`src/rtl/keypad_timer_entry_pkg.sv`:
```
// Shared types for the keypad timer entry block:
// debounce FSM encoding and key-code width.
package keypad_timer_entry_pkg;

    localparam int CODE_W = 4;

    typedef enum logic [1:0] {
        IDLE   = 2'd0,
        SETTLE = 2'd1,
        HELD   = 2'd2
    } state_t;

endpackage

```
`src/rtl/keypad_timer_entry_pulse_divider.sv`:
```
// Free-running divider: one-cycle pgt pulse
// every CLK_DIV clocks, on the last count value.
module pulse_divider #(
    parameter int CLK_DIV = 100
) (
    input  logic clk,
    input  logic clrn,
    output logic pgt
);

    localparam int W = (CLK_DIV > 2) ? $clog2(CLK_DIV) : 1;
    localparam logic [W-1:0] LAST = W'(CLK_DIV - 1);

    logic [W-1:0] cnt;

    always_ff @(posedge clk) begin
        if (!clrn) begin
            cnt <= '0;
        end else if (cnt == LAST) begin
            cnt <= '0;
        end else begin
            cnt <= cnt + W'(1);
        end
    end

    assign pgt = (cnt == LAST);

endmodule

```
`src/rtl/keypad_timer_entry.sv`:
```
// Keypad digit entry: debounced single-key accept,
// shift-in digit buffer, and a 1 Hz tick.
module keypad_timer_entry #(
    parameter int NKEYS    = 10,
    parameter int DIGITS   = 4,
    parameter int DEBOUNCE = 3,
    parameter int CLK_DIV  = 100
) (
    input  logic                clk,
    input  logic                clrn,
    input  logic [NKEYS-1:0]    kbd,
    input  logic                enn,
    input  logic                clr,
    output logic [3:0]          D,
    output logic                loadn,
    output logic [4*DIGITS-1:0] digits,
    output logic [3:0]          count,
    output logic                full,
    output logic                multi,
    output logic                pgt_1Hz
);

    import keypad_timer_entry_pkg::*;

    localparam int DW = 4 * DIGITS;
    localparam int CW = (DEBOUNCE > 1) ? $clog2(DEBOUNCE) : 1;
    localparam logic [CW-1:0] STABLE_LAST = CW'(DEBOUNCE - 1);

    state_t             state;
    state_t             state_nx;
    logic [NKEYS-1:0]   pat;
    logic [CW-1:0]      stab;
    logic [CODE_W-1:0]  code;
    logic               single;
    logic               same;
    logic               accept;
    logic               load;

    // x & (x-1) is nonzero exactly when two or more bits are set
    assign multi  = |(kbd & (kbd - NKEYS'(1)));
    assign single = (kbd != '0) && !multi;
    assign same   = (kbd == pat);
    assign full   = (count == 4'(DIGITS));
    assign load   = accept && !enn && !full && !clr;

    always_comb begin
        code = '0;
        for (int i = 0; i < NKEYS; i++) begin
            if (pat[i]) begin
                code = CODE_W'(i);
            end
        end
    end

    always_comb begin
        state_nx = state;
        accept   = 1'b0;
        unique case (state)
            IDLE: begin
                if (single) begin
                    state_nx = SETTLE;
                end
            end
            SETTLE: begin
                if (!same) begin
                    state_nx = IDLE;
                end else if (stab == STABLE_LAST) begin
                    accept   = 1'b1;
                    state_nx = HELD;
                end
            end
            HELD: begin
                if (kbd == '0) begin
                    state_nx = IDLE;
                end
            end
            default: begin
                state_nx = IDLE;
            end
        endcase
    end

    always_ff @(posedge clk) begin
        if (!clrn) begin
            state <= IDLE;
            pat   <= '0;
            stab  <= '0;
        end else begin
            state <= state_nx;
            if (state == IDLE) begin
                pat  <= kbd;
                stab <= '0;
            end else if (state == SETTLE && stab != STABLE_LAST) begin
                stab <= stab + CW'(1);
            end
        end
    end

    // clear takes priority over a load landing on the same edge
    always_ff @(posedge clk) begin
        if (!clrn) begin
            D      <= '0;
            loadn  <= 1'b1;
            digits <= '0;
            count  <= '0;
        end else begin
            loadn <= !load;
            if (clr) begin
                digits <= '0;
                count  <= '0;
            end else if (load) begin
                D      <= code;
                digits <= (digits << CODE_W) | DW'(code);
                count  <= count + 4'd1;
            end
        end
    end

    pulse_divider #(
        .CLK_DIV (CLK_DIV)
    ) u_div (
        .clk  (clk),
        .clrn (clrn),
        .pgt  (pgt_1Hz)
    );

endmodule

```
`config.mk`:
```
export PLATFORM = asap7
export DESIGN_NAME = keypad_timer_entry
export DESIGN_NICKNAME = d
export VERILOG_FILES = /design/src/rtl/keypad_timer_entry_pkg.sv /design/src/rtl/keypad_timer_entry_pulse_divider.sv /design/src/rtl/keypad_timer_entry.sv
export SDC_FILE = /design/constraint.sdc
export NUM_CORES = 1
export LEC_CHECK = 0
export BUFFER_PORTS_ARGS = -buffer_cell BUFx2_ASAP7_75t_R
export CORE_AREA = 2 2 10.3 10.5
export CORNER = WC
export CTS_CLUSTER_SIZE = 8
export DETAILED_ROUTE_END_ITERATION = 16
export DIE_AREA = 0 0 12.3 12.5
export PLACE_DENSITY_LB_ADDON = 0.2
export SYNTH_ARGS = -nofsm -noshare
export SYNTH_HDL_FRONTEND = slang
export SYNTH_HIERARCHICAL = 1
export SYNTH_MINIMUM_KEEP_SIZE = 0
export SYNTH_SLANG_ARGS = --single-unit
```
`constraint.sdc`:
```
# times in ps, capacitances in fF
create_clock -name clk -period 615 [get_ports clk]
set_input_delay 61.5 -clock clk [delete_from_list [all_inputs] [get_ports clk]]
set_output_delay 61.5 -clock clk [all_outputs]
set_load 10 [all_outputs]
```
After elaboration in Yosys (flattened, before gate mapping)
Index checks and enable logic that the tools add are counted.
{ "word_totals": {"reg_bits": 46, "word_cells": 62} }
{ "classes": {"add_sub_neg": 4, "n_eq_ne": 10, "muxes": 17, "bitwise_logic": 4, "reduce_logical": 19} }
{ "ops": {"columns": ["op", "count"], "rows": [
  ["4-bit 2-to-1 mux", 7],
  ["16-bit by 4-bit OR with 16-bit output", 1],
  ["10-bit AND", 1],
  ["10-bit == test", 1],
  ["10-bit logical NOT", 1],
  ["2-bit 2-to-1 mux", 5],
  ["10-bit nonzero test", 1],
  ["10-bit OR reduction", 1],
  ["10-bit by 1-bit subtractor with 10-bit output, second input constant", 1],
  ["7-bit by 1-bit adder with 7-bit output, second input constant", 1],
  ["7-bit == test, second input constant", 1],
  ["2-bit != test, second input constant", 3],
  ["2-bit one-hot mux with 3 select lines", 1],
  ["2-bit OR reduction", 3],
  ["1-bit logical AND", 5],
  ["1-bit logical NOT", 5],
  ["4-bit by 1-bit adder with 4-bit output, second input constant", 1],
  ["2-bit == test, second input constant", 2],
  ["4-bit by 3-bit == test with 1-bit output, second input constant", 1],
  ["1-bit 2-to-1 mux", 4],
  ["3-bit != test, second input constant", 1],
  ["3-bit AND reduction", 1],
  ["2-bit by 1-bit adder with 2-bit output, second input constant", 1],
  ["2-bit by 1-bit == test with 1-bit output, second input constant", 1],
  ["other kinds (3)", 4]
]} }

Longest topological paths before layout
Gate-level depths: netlist of the first run.
{ "logic_depth": {"word_depth": 10, "ltp_mapped": 8, "depth_no_buf": 5} }

By module
Netlist of the first run, hierarchy kept.
{ "modules_own_cells": {"columns": ["mod", "instances", "cells_per_inst", "area_each_um2", "seq_area_each_um2"], "rows": [
  ["keypad_timer_entry", 1, 262, 33.199, 11.372],
  ["pulse_divider", 1, 34, 4.913, 2.041]
]} }

Least setup slack after synthesis of the first run
Ideal clock, no wire load.
{ "synth_path": {"kind": "flip-flop to flip-flop", "startpoint": "register count[2]", "endpoint": "register digits[12]", "arrival_ps": 446.7, "t_required_ps": 588.1, "path_slack_ps": 141.4, "path_stages_with_launch": 9, "path_buffers": 3, "synth_period_minus_slack_ps": 473.6, "path_cell_list": "DFFHQNx1 > INVx2 > AND3x1 > BUFx3 > NOR2x2 > NAND2x2 > BUFx6f > OA211x2 > BUFx6f"} }
{ "synth_between": {"elab_chain_len": 4} }
{ "synth_lines": {"columns": ["element", "line", "rtl"], "rows": [
  ["from (decl)", "keypad_timer_entry.sv:17", "output logic [3:0] count,"],
  ["from (signal assigned)", "keypad_timer_entry.sv:114", "count <= count + 4'd1;"],
  ["4-bit by 3-bit == test with 1-bit output", "keypad_timer_entry.sv:43", "assign full = (count == 4'(DIGITS));"],
  ["named net full", "keypad_timer_entry.sv:18", "output logic full,"],
  ["1-bit logical NOT", "keypad_timer_entry.sv:44", "assign load = accept && !enn && !full && !clr;"],
  ["1-bit logical AND (2 in a row)", "keypad_timer_entry.sv:44", null],
  ["to (signal assigned)", "keypad_timer_entry.sv:113", "digits <= (digits << CODE_W) | DW'(code);"],
  ["to (decl)", "keypad_timer_entry.sv:16", "output logic [4*DIGITS-1:0] digits,"]
]} }
The timed path passes the listed nets, and every way through them passes these cells.
A chain may end at the register's enable or synchronous reset.

Final worst setup path of the first run
{ "layout_path": {"startpoint": "register pat[9]", "endpoint": "register digits[4]"} }
{ "layout_between": {"elab_chain_len": 6} }
{ "layout_lines": {"columns": ["element", "line", "rtl"], "rows": [
  ["from (decl)", "keypad_timer_entry.sv:31", "logic [NKEYS-1:0] pat;"],
  ["from (signal assigned)", "keypad_timer_entry.sv:91", "pat <= kbd;"],
  ["10-bit == test", "keypad_timer_entry.sv:42", "assign same = (kbd == pat);"],
  ["1-bit 2-to-1 mux", "keypad_timer_entry.sv:65", "if (!same) begin"],
  ["1-bit 2-to-1 mux", "keypad_timer_entry.sv:58", "unique case (state)"],
  ["1-bit logical AND (3 in a row)", "keypad_timer_entry.sv:44", null]
]} }
Every way passes these cells.

==> impl_summary.md, run 1 <==
Run status
The flow ran to the end, and the final reports show no timing, DRC or antenna violations.

Global route
The pin count of the biggest net entering global routing is 31. The first global-routing pass estimated 1061 microns of wire. Global routing consumed, over all layers together, 5.253% of the routing resources. The total overflow reported by the global router is 0. The via count of the first global-routing pass came to 2237.

Flow run
Across the run, the number of max-cap violations was 0.

Clocking
No sink is reached through more buffers than the 2 on the longest clock path. Clock latency on the worst-skew pair, taken at its later pin, is 84 ps. The number of gates resized after CTS was 0. Counting the buffers created by CTS gives 5. After clock tree synthesis, the setup repair step added 0 buffers. After clock tree synthesis, the clock-pin slew on the worst setup and hold paths is 68 ps.

For this design, the CTS-stage hold fixing added 0 buffers. TritonCTS built the clock tree. The number of sinks driven by the clock tree is 46. The H-tree depth is 2. Clock tree synthesis selected as its root buffer the cell BUFx2.

Logic synthesis
Yosys attributes the largest share of cell area to DFFHQNx1, OA211x2, XNOR2x2, BUFx2, INVx1. In the synthesized netlist the dominant register cell turns out to be DFFHQNx1. Summing the areas of all fa, ha and maj instances in the mapped netlist gives 0.3443% of the synthesized area.

The cell area that synthesis handed to floorplanning was 38.11 sq um. The synthesized netlist devotes 23.45% of its cell area to compound gates. The share of synthesized area in the top cell type comes to 35.20%.

The share of the yosys chip area belonging to registers is 35.20%. The fraction of synthesized cell area in xor and xnor cells is 9.028%. The synthesized netlist contains 38 unique library cells. DFFHQNx1 takes more of the synthesized area than any other cell. The share of async-settable or async-resettable flops after synthesis is 0%. The synthesized area per cell is 0.1288 sq um. The number of nets in the synthesized netlist is 310. The post-synthesis cell count is 296. The combinational family with the most area after synthesis is compound AO/OA/AOI/OAI gates. The total number of yosys warnings is 33. In this run, synthesis produced a sequential element count of 46. The synthesized netlist devotes 17.94% of its cell area to simple gates.

Timing
The final max-slew violation count is 0. Setup slack on the critical path of the routed design comes to 125.3 ps. The worst relative slew slack is 52.33%.

The worst path uses 79.62% of the clock period. The worst path in the final design needs a cycle of 489.7 ps, including I/O delays and setup. The slew at the pin with the worst max-slew slack is 152.5 ps. The number of failing setup endpoints in the final timing report is 0. For the final routed database, the setup TNS stands at 0 ps. The number of hold violations in the final report is 0. The fmax is 2042 MHz. Setup repair after global routing left no endpoint under its margin. The clock tree skew after final layout is 8.140 ps.

Cells and area
Leaving out fill and tap cells, the most frequent cells in the layout are BUFx2, DFFHQNx1, INVx1, OA211x2, AO21x1. The summed area of non-filler cells in the final layout is 40.34 sq um. The area growth from synthesis to layout is 5.854%. The post-route netlist has 42.39% of its cells at a drive strength greater than 1. The antenna diode count is 0. Fill cells in the final layout number 383. At the end of the flow the core is filled with cells to 60.68%. The post-layout net count is 322. Leaving out fill and tap cells, the most frequent cell in the layout is BUFx2.

Setup path
Among cell families on the critical path, the largest total delay comes from simple AND/OR/NAND/NOR gates. The biggest cell delay along the critical path is 128 ps. Together, buffers and inverters on the worst path number 1.

The master of the slowest instance on the critical path is DFFHQNx1. The startpoint class of the critical path is a register. Along the worst path, the maximum fanout reaches 12. For the worst setup path, the data required time is 681 ps. The worst endpoint data arrival time is 556 ps. The worst setup path category is register to register.

The worst setup path is captured at a register. Traced cell by cell, the critical path runs through XOR2x1 -> AND5x1 -> AND3x1 -> BUFx2 -> AO21x1 -> OA211x2.

Floorplan
Once the floorplan was initialized, standard cells occupied 57.32% of the core. The standard cell core area is 66.48 sq um. The die span in y is 12.50 microns. The floorplan has 30 rows. The floorplan step defined a die boundary enclosing 153.8 sq um. In this run the count of I/O pins placed on the die edge is 42. The horizontal extent of the die is 12.30 microns.

Placed design
Detailed placement ended at an HPWL of 501.1 microns. The placer congestion estimate is 0.5497. OpenSTA, run right after detailed placement, puts the worst setup slack at 137.5 ps.

The post-detailed-placement cell area is 39.58 sq um. The quantity of I/O buffers inserted on ports is 41.

Power
The leakage power figure is 509.1 nW. The power density over the cells is 3062 nW/um^2. The design draws 0.1235 mW.

The peak ir drop on the vdd network is 1433 uV.

Route
For this run, the detailed router's first-pass iteration total came to 3. For this block, the via count after detailed routing is 2467. The mean number of vias per cell is 6.686.

In the routed design, unresolved DRC markers number 0. The number of nets with antenna violations after detailed routing is 0. The count of routing violations after the opening detailed-route iteration is 101. Dividing the detail-routed wire length by the instance count gives 1.783 microns. The final wirelength is 658 microns.

Worst hold path
In this run the worst hold path is classified as primary input to register.
==> worst paths after layout <==
path                                 from   endpoint  slack (ps)  cells past startpoint
worst min-delay path               kbd[8]     pat[8]          24                      2
worst max-delay path               pat[9]  digits[4]         125                      6
worst max register to register     pat[9]  digits[4]         125                      6
worst min register to register  digits[3]  digits[3]          85                      1
==> kinds of logic (layout without fill, tap and decap cells) <==
family                   after synthesis  after routing
AND/OR/NAND/NOR                       71             71
flip-flops                            46             46
XOR/XNOR                              21             21
AO/OA/AOI/OAI                         75             75
adder cells (fa/ha/maj)                1              1
buffers and inverters                 82             95
==> routing by layer <==
metal	vias to the layer above	track usage, %	wire length, microns
M7	-	0	0
M6	0	0	0
M5	0	1.247	19
M4	25	1.952	61
M3	123	10.08	303
M2	1313	12.20	274
M1	1006	-	-
==> worst reg2reg max path: stages (launching register included) <==
cell and delay (ps):
DFFHQNx1 128, XOR2x1 46, AND5x1 65, AND3x1 84, BUFx2 75, AO21x1 36, OA211x2 38
==> where the power goes <==
part / total [mW] / switching (mW) / internal [mW]
Clock: 0.0373 / 0.0237 / 0.0136
Sequential: 0.0724 / 0.00205 / 0.0703
Combinational: 0.0138 / 0.00560 / 0.00778
==> registers in the layout, indices dropped and copies added (netlist names) <==
signal and cells:
digits 16, pat 10, u_div/cnt 7, D 4
count 4, stab 2, state 2, loadn 1
==> synth_stat cells, types with 5 or more instances <==
cell and number:
BUFx6f 8, BUFx2 26, XOR2x1 5, DFFHQNx1 46
AO21x1 20, INVx1 43, XNOR2x2 12, OR3x1 11
OA21x2 8, AND4x1 5, AND2x2 12, NAND2x1 16
AND3x1 5, OA211x2 27
==> final cells by class <==
class | instances | area, sq um | share of cell area [%]
clock buffer | 6 | 0.5686 | 1.409
clock inverter | 2 | 0.1895 | 0.4698
inverter | 44 | 1.939 | 4.807
multi-input combinational | 168 | 19.35 | 47.96
sequential | 46 | 13.41 | 33.25
tap | 60 | 1.750 | 4.337
timing repair buffer | 43 | 3.135 | 7.770
==> per-stage QoR <==
step	hold WS, ps	cells
5_1_grt	16.97	369
4_1_cts	21.78	369
2_1_floorplan	64.36	296
3_3_place_gp	86.21	361
6_report	23.55	369
3_5_place_dp	86.67	361
Note: power is estimated with default switching activity, not from simulation.
==> inputs of run 2 (changes only) <==
- ABC_AREA: not set -> 1
- CORE_AREA: 2 2 10.3 10.5 -> 2 2 10.9 11.1
- DIE_AREA: 0 0 12.3 12.5 -> 0 0 12.9 13.1
- clock period: 615 -> 450 ps (I/O delays scaled with it)
==> run 2 against run 1 <==
Via count up 6.5%. Worst setup slack worse by 110 ps. Synthesized area up 7.5%. Non-clock buffer count up 16. First-iteration DRC count down 40%. Highest routed layer unchanged. Clock power up 61%. Hold slack worse by 20 ps. Register-to-register slack worse by 110 ps. Global-route usage up 0.077 points. Critical path type unchanged.
==> impl_summary.md, run 2 <==
Setup path
The critical path starts at pat[0]. The critical register-to-register path endpoint is count[0]. The maximum fanout count along the critical path was 15 (+3).

The required time reported for the critical path endpoint was 511 ps (-171 ps). Walking the worst path, the cells encountered are XNOR2x2 -> NOR2x1 -> AND2x2 -> NAND3x2 -> NOR2x2 -> NAND2x2 -> BUFx5 -> XOR2x1 -> NOR2x2. The worst setup slack for register-to-register paths is 19 ps (-107 ps). In this design, the critical path's most frequently occurring cell is NOR2x2. The biggest cell delay along the critical path is 109 ps (-19 ps). The worst endpoint data arrival time came to 492 ps (-64 ps).

The worst setup path is of the register to register kind. The startpoint class of the critical path is a register. The depth of the most critical reg-to-reg path is 9 (+3). For this design, the slowest cell found on the critical path is DFFHQNx1. Following the worst setup path forward leads to its endpoint at count[0]. The origin of the critical flop-to-flop path is pat[0]. The worst setup path is captured at a register.

Timing
Setup repair after global routing left no endpoint under its margin. The fmax is 2318 MHz (+14%). The number of hold violations in the final report was 0 (unchanged).

The slew at the pin with the worst max-slew slack was 202.5 ps (+50.00 ps). The clock tree skew after final layout is 9.642 ps (+1.502 ps). The final max-slew violation count is 0 (unchanged). The number of failing setup endpoints in the final timing report is 0 (unchanged). The worst relative slew slack is 36.71% (-16 points).

The final period utilization is 95.85% (+16 points). The clock period minus worst slack came to 431.3 ps (-58.32 ps). The summed negative setup slack over all endpoints is 0 ps (unchanged).

Floorplan
The standard cell core area came to 78.43 sq um (+18%). The horizontal extent of the die is 12.90 microns (+4.9%). The die span in y is 13.10 microns (+4.8%). The number of rows in the core area was 33 (+10%).

The area of the die is 169.0 sq um (+9.9%). The initial standard-cell utilization of the core is 52.22% (-5.1 points). The number of I/O pins was 42 (unchanged).

Route
The detailed-routed wire length on M3 is 349 microns (+15%). The number of nets with antenna violations after detailed routing is 0 (unchanged). The per-cell routed wire length is 1.582 microns (-11%). The mean number of vias per cell is 5.877 (-12%).

The count of routing violations after the opening detailed-route iteration came to 61 (-40%). The total routed wire length on the M2 layer was 283 microns (+3.3%). The via count came to 2627 (+6.5%). Signal routing reaches up to M5.

The number of search-and-repair iterations in the first detailed-routing pass is 2 (-1). The final wirelength is 707 microns (+7.4%). The detailed-route DRC error count was 0 (unchanged). The detailed-routed wire length on M4 is 52 microns (-15%).

Power
The power after layout is 0.1860 mW (+51%). The leakage power figure is 565.9 nW (+11%). The power density over the cells is 3984 nW/um^2 (+30%). The peak ir drop on the vdd network came to 1561 uV (+8.9%).

Placed design
The post-detailed-placement cell area is 45.29 sq um (+14%). The placer congestion estimate is 0.5505 (+0.15%). The estimated wirelength of the detail-placed design is 588.4 microns (+17%). The quantity of I/O buffers inserted on ports came to 41 (unchanged).

Cells and area
Relative to the synthesized area, the layout overhead comes to 13.99%. The sequential cell area was 13.41 sq um (unchanged). The summed area of non-filler cells in the final layout is 46.69 sq um (+16%). The post-layout net count is 394 (+22%). The largest registers in the layout are digits x16, pat x10, u_div/cnt x7.

The multi-input logic area is 23.50 sq um (+21%). The number of flip-flops in the largest register was 16 (unchanged). Ranked by flip-flop count, first place goes to digits. Leaving out fill and tap cells, the most frequent cells in the layout are BUFx2, INVx1, DFFHQNx1, NOR2x1, NAND2x1. The share of layout cells above drive strength 1 came to 33.60% (-8.8 points). The number of filler instances in the final layout was 451 (+18%). The most common library cell in the layout ignoring fill and taps is BUFx2. The antenna diode count was 0 (unchanged).

Flow run
The number of max-cap violations is 0 (unchanged).

Logic synthesis
The combined area of all synthesized cells is 40.96 sq um (+7.5%). The fraction of synthesized cell area taken by the top area cell type is 32.75% (-2.4 points). The total number of yosys warnings is 33 (unchanged).

By area the synthesized netlist is led by DFFHQNx1, NOR2x1, AOI21x1, NAND2x1, INVx1. The synthesized area per cell is 0.1249 sq um (-3.0%). Counting instances in the post-synthesis netlist gives the leading cell types as INVx1, DFFHQNx1, NOR2x1. The share of async-settable or async-resettable flops after synthesis was 0% (unchanged). Of all cell types, the one taking the most synthesized area is DFFHQNx1. The most used flip-flop cell after synthesis is DFFHQNx1. The distinct cell type count after synthesis was 34 (-11%). The cell with the most instances after synthesis is INVx1. The post-synthesis cell count is 328 (+11%). The number of nets in the synthesized netlist is 342 (+10%). The number of register bits inferred by synthesis is 46 (unchanged). The share of the yosys chip area belonging to registers is 32.75% (-2.4 points).

Clocking
The H-tree depth is 2 (unchanged). The maximum root-to-sink buffer count is 2 (unchanged). The tree is rooted in a BUFx2. The total clock buffers created by CTS is 5 (unchanged). The clock input transition at the sequential cells of the worst setup and hold paths is 65 ps (-3 ps). The clock latency on the worst-skew pair is 85 ps (about the same). The number of setup buffers added after CTS is 0 (unchanged). The clock tree from TritonCTS is done. The number of sinks driven by the clock tree is 46 (unchanged).

Worst hold path
The cell depth of the worst min-delay path is 2 (unchanged). The min-delay analysis places its worst path in the category primary input to register.

Global route
The total overflow reported by the global router is 0 (unchanged). The via count of the first global-routing pass came to 2616 (+17%). The wire length of the first global-routing pass was 1183 microns (+11%). The global router's overall resource usage came to 5.329% (+0.077 points). The pin count of the biggest net entering global routing is 17 (-45%).

Run status
The run finished with clean final reports.
run 2: changes by cell type after synthesis, moves of 6 or more:
| cell | previous run | this run |
|---|---|---|
| NAND3x1 | 0 | 9 |
| XOR2x2 | 4 | 10 |
| AND2x2 | 12 | 6 |
| INVx1 | 43 | 52 |
| OA21x2 | 8 | 18 |
| OAI21x1 | 3 | 16 |
| NOR2x1 | 3 | 44 |
| XNOR2x2 | 12 | 4 |
| AO21x1 | 20 | 14 |
| OA211x2 | 27 | 3 |
| BUFx2 | 26 | 6 |
| OR3x1 | 11 | 1 |
| AOI21x1 | 2 | 24 |
| NAND2x1 | 16 | 32 |
run 2: worst max-delay path, delay by kind of cell (launching register included):
family	cells	cell delay, ps
xor+xnor	2	113
buf+inv	1	52
flops	1	109
simple gates	6	131
run 2: cell families after synthesis:
group | after synthesis | share of synthesized area [%]
xor gates and xnor gates | 17 | 6.764
AOI/OAI and AO/OA | 79 | 21.50
and+or+nand+nor | 116 | 29.12
DFF | 46 | 32.75
buffers and inverters | 70 | 9.861
run 2: stage by stage:
step,utilization [%],setup slack [ps],hold WS (ps),cells
3_3_place_gp,57.74,30.98,76.93,433
2_1_floorplan,-,25.60,48.90,328
6_report,59.53,18.66,3.657,447
5_1_grt,59.53,4.752,0.3070,447
4_1_cts,59.42,12.38,1.072,446
3_5_place_dp,57.74,25.60,79.04,433
run 2: how the worst min path moves through the flow:
stage | from | endpoint | slack [ps]
after floorplan | clrn | u_div/cnt[1] | 49
final | kbd[7] | pat[7] | 4
after global placement | digits[7] | digits[7] | 77
after detailed placement | digits[6] | digits[6] | 79
after CTS | kbd[4] | pat[4] | 1
after global routing | kbd[7] | pat[7] | 0.3
run 2: power breakdown:
part           total, mW  internal (mW)  switching (mW)
logic             0.0284         0.0129          0.0151
registers         0.0977         0.0959         0.00167
clock network     0.0599         0.0289          0.0310
run 2: layout make-up:
cell class,count,area share [%]
timing repair buffer,59,9.338
clock buffer,7,1.874
inverter,56,5.434
clock inverter,1,0.1562
sequential,46,28.73
multi-input combinational,212,50.34
tap,66,4.122
run 2: layer usage:
| metal | vias to the layer above | global-route usage [%] |
|---|---|---|
| M1 | 1125 | - |
| M2 | 1390 | 11.20 |
| M3 | 87 | 11.41 |
| M4 | 25 | 1.839 |
| M5 | 0 | 1.325 |
| M6 | 0 | 0 |
| M7 | - | 0 |
run 2: timing repair:
action                                 in CTS  in global routing
endpoints found under the hold margin       7                  1
hold buffers                                5                  1
setup endpoints to repair                   0                  2
resized for setup                           0                  1
==> inputs of run 3 (changes only) <==
- PLACE_DENSITY_LB_ADDON: 0.2 -> 0.05
==> run 3 against run 2 <==
Clock skew up 0.42 ps. Final cell count up 0.45%. Non-clock buffer count up 2. Count of clock-buffer cells in the layout unchanged. Routed wire length up 3.8%. Register-to-register slack about the same. Die area unchanged. Core utilization up 0.97 points. Highest routed layer unchanged.
==> impl_summary.md, run 3 (synthesized netlist as in run 2, its figures left out) <==
Run status
The flow ran to the end, and the final reports show no timing, DRC or antenna violations.

Cells and area
The number of filler instances in the final layout is 450 (-0.22%). The register containing the most flip-flops in the final layout is digits. The number of flip-flops in the largest register is 16 (unchanged). The number of cells in the finished layout apart from fillers is 449 (+0.45%). The post-layout net count is 396 (+0.51%). The antenna diode count is 0 (unchanged).

In the layout the commonest cells are BUFx2, INVx1, DFFHQNx1, NOR2x1, NAND2x1. Leaving out fill and tap cells, the most frequent cell in the layout is BUFx2. In the final layout, the registers with the most flip-flops are digits x16, pat x10, u_div/cnt x7. From synthesis to final layout, the design area changed by 15.84%. The share of layout cells above drive strength 1 is 33.68% (+0.086 points).

Setup path
The maximum fanout count along the critical path is 4 (-11). The depth of the most critical reg-to-reg path was 9 (unchanged). The sort of element at the end of the critical path is a register. The worst setup path is launched from a register. The endpoint identified for the worst register-to-register timing path is digits[1]. The required time reported for the critical path endpoint is 515 ps (+4 ps). Walking the worst path, the cells encountered are XNOR2x2 -> INVx1 -> NAND2x1 -> NOR2x1 -> AND3x1 -> NAND2x1 -> INVx1 -> NAND3x1 -> AOI21x1. The worst setup path category is register to register. The master of the slowest instance on the critical path is DFFHQNx1. The worst setup slack for register-to-register paths is 18 ps (about the same). The biggest cell delay along the critical path was 105 ps (-4 ps). The worst endpoint data arrival time is 497 ps (+5 ps). The worst register-to-register path begins at pat[1].

Timing
The fmax is 2313 MHz (-0.24%). The clock tree skew after final layout was 10.07 ps (+0.4243 ps). The slew at the pin with the worst max-slew slack is 205.9 ps (+3.347 ps). The worst-case setup margin in the final layout is 17.60 ps (-1.054 ps).

The worst relative slew slack is 35.66% (-1.0 points). The summed negative setup slack over all endpoints is 0 ps (unchanged). The number of hold violations in the final report is 0 (unchanged). The final period utilization came to 96.09% (+0.23 points).

Setup repair after global routing left no endpoint under its margin. The final max-slew violation count is 0 (unchanged). The number of failing setup endpoints in the final timing report is 0 (unchanged). The clock period minus worst slack was 432.4 ps (+1.054 ps).

Floorplan
The standard cell core area came to 78.43 sq um (unchanged). The initial standard-cell utilization of the core is 52.22% (unchanged). The area of the die is 169.0 sq um (unchanged). The die span in y came to 13.10 microns (unchanged). The number of rows in the core area is 33 (unchanged).

The horizontal extent of the die is 12.90 microns (unchanged). The number of I/O pins is 42 (unchanged).

Route
The number of nets with antenna violations after detailed routing is 0 (unchanged). The per-cell routed wire length was 1.635 microns (+3.4%). The detailed-route DRC error count is 0 (unchanged). The number of search-and-repair iterations in the first detailed-routing pass was 2 (unchanged). The count of routing violations after the opening detailed-route iteration was 21 (-66%). The mean number of vias per cell is 5.915 (+0.65%). The via count came to 2656 (+1.1%). The final wirelength was 734 microns (+3.8%).

Clocking
The clock tree from TritonCTS is done. The clock latency on the worst-skew pair is 89 ps (+4 ps). The master cell of the clock root buffer is BUFx2. The total clock buffers created by CTS was 5 (unchanged). The number of sinks driven by the clock tree is 46 (unchanged). The H-tree depth is 2 (unchanged). The clock input transition at the sequential cells of the worst setup and hold paths was 72 ps (+8 ps). The post-cts repair resize count was 0 (unchanged). The number of setup buffers added after CTS is 0 (unchanged). The maximum root-to-sink buffer count is 2 (unchanged).

Power
The net switching power is 0.05192 mW (+8.7%). The leakage power figure came to 577.3 nW (+2.0%). The power density over the cells is 4365 nW/um^2 (+9.6%). The total internal power was 0.1546 mW (+12%).

The clock share of power came to 38.9% (+6.7 points). The switching part of the total power came to 25.07% (-0.61 points). The logic gate share of total power was 13.9% (-1.4 points).

The peak ir drop on the vdd network came to 2627 uV (+68%). The portion of total power attributed to sequential cells is 47.2% (-5.3 points).

Global route
The via count of the first global-routing pass is 2610 (-0.23%). The pin count of the biggest net entering global routing is 22 (+5). The wire length of the first global-routing pass is 1207 microns (+2.0%).

The total overflow reported by the global router came to 0 (unchanged). The global router's overall resource usage is 5.530% (+0.20 points).

Worst hold path
The cell depth of the worst min-delay path is 2 (unchanged). The class of the tightest hold or removal check is primary input to register. The source of the worst hold timing path is kbd[2]. The worst-case hold path end point is pat[2].

Placed design
The estimated wirelength of the detail-placed design is 601.1 microns (+2.2%). The quantity of I/O buffers inserted on ports is 41 (unchanged). The cell count after placement is 434 (+0.23%).

The placer congestion estimate is 0.5502 (about the same). The setup slack at placement is 29.04 ps (+3.440 ps).

Flow run
The number of max-cap violations is 0 (unchanged).
-- run 3: how the worst max path moves through the flow --
stage | start | endpoint | slack, ps | depth (start not counted)
3_5_place_dp | pat[1] | digits[1] | 29 | 9
5_1_grt | pat[1] | digits[1] | 2 | 9
3_3_place_gp | pat[1] | digits[1] | 31 | 9
6_report | pat[1] | digits[1] | 18 | 9
4_1_cts | pat[1] | digits[1] | 16 | 9
2_1_floorplan | count[2] | digits[6] | 26 | 8
-- run 3: area by class of cell --
cell class / instances / area [sq um] / area share, %
Sequential cell: 46 / 13.41 / 28.27
Tap cell: 66 / 1.925 / 4.057
Inverter: 56 / 2.522 / 5.317
Clock buffer: 7 / 1.239 / 2.612
Multi-Input combinational cell: 212 / 23.50 / 49.54
Clock inverter: 1 / 0.3208 / 0.6761
Timing Repair Buffer: 61 / 4.520 / 9.527
-- run 3: what timing repair did --
| action | in CTS | in global routing |
|---|---|---|
| hold endpoints to repair | 11 | 0 |
| setup endpoints to repair | 0 | 0 |
| hold buffers | 7 | 0 |
-- run 3: metrics by stage --
| stage | util, % | cell area [sq um] | hold WS (ps) | total power [mW] |
|---|---|---|---|---|
| 5_1_grt | 60.49 | 47.44 | 10.56 | 0.2130 |
| 4_1_cts | 60.49 | 47.44 | 13.65 | 0.2080 |
| 3_3_place_gp | 57.85 | 45.37 | 77.52 | 0.1297 |
| 2_1_floorplan | - | 40.96 | 48.90 | 0.1251 |
| 3_5_place_dp | 57.85 | 45.37 | 78.61 | 0.1298 |
| 6_report | 60.49 | 47.44 | 14.74 | 0.2071 |
-- run 3: power by group through the flow --
stage	sequential [mW]	clock (mW)	combinational (mW)
2_1_floorplan	0.102	0	0.0229
3_3_place_gp	0.102	0	0.0281
3_5_place_dp	0.102	0	0.0282
4_1_cts	0.0978	0.0812	0.0290
5_1_grt	0.0980	0.0845	0.0304
6_report	0.0978	0.0806	0.0288
-- run 3: critical path, delay by kind of cell (launching register included) --
kind	cells	cell delay (ps)
AOI/OAI and AO/OA	1	23
xor gates and xnor gates	1	65
buffers and inverters	2	69
DFF	1	105
and+or+nand+nor	5	146
-- run 3: metal layers --
| metal | wire, microns | GRT usage (%) | up-vias |
|---|---|---|---|
| M2 | 287 | 11.72 | 1414 |
| M3 | 369 | 11.72 | 87 |
| M4 | 55 | 1.909 | 25 |
| M1 | - | - | 1130 |
| M6 | 0 | 0 | 0 |
| M7 | 0 | 0 | - |
| M5 | 21 | 1.423 | 0 |
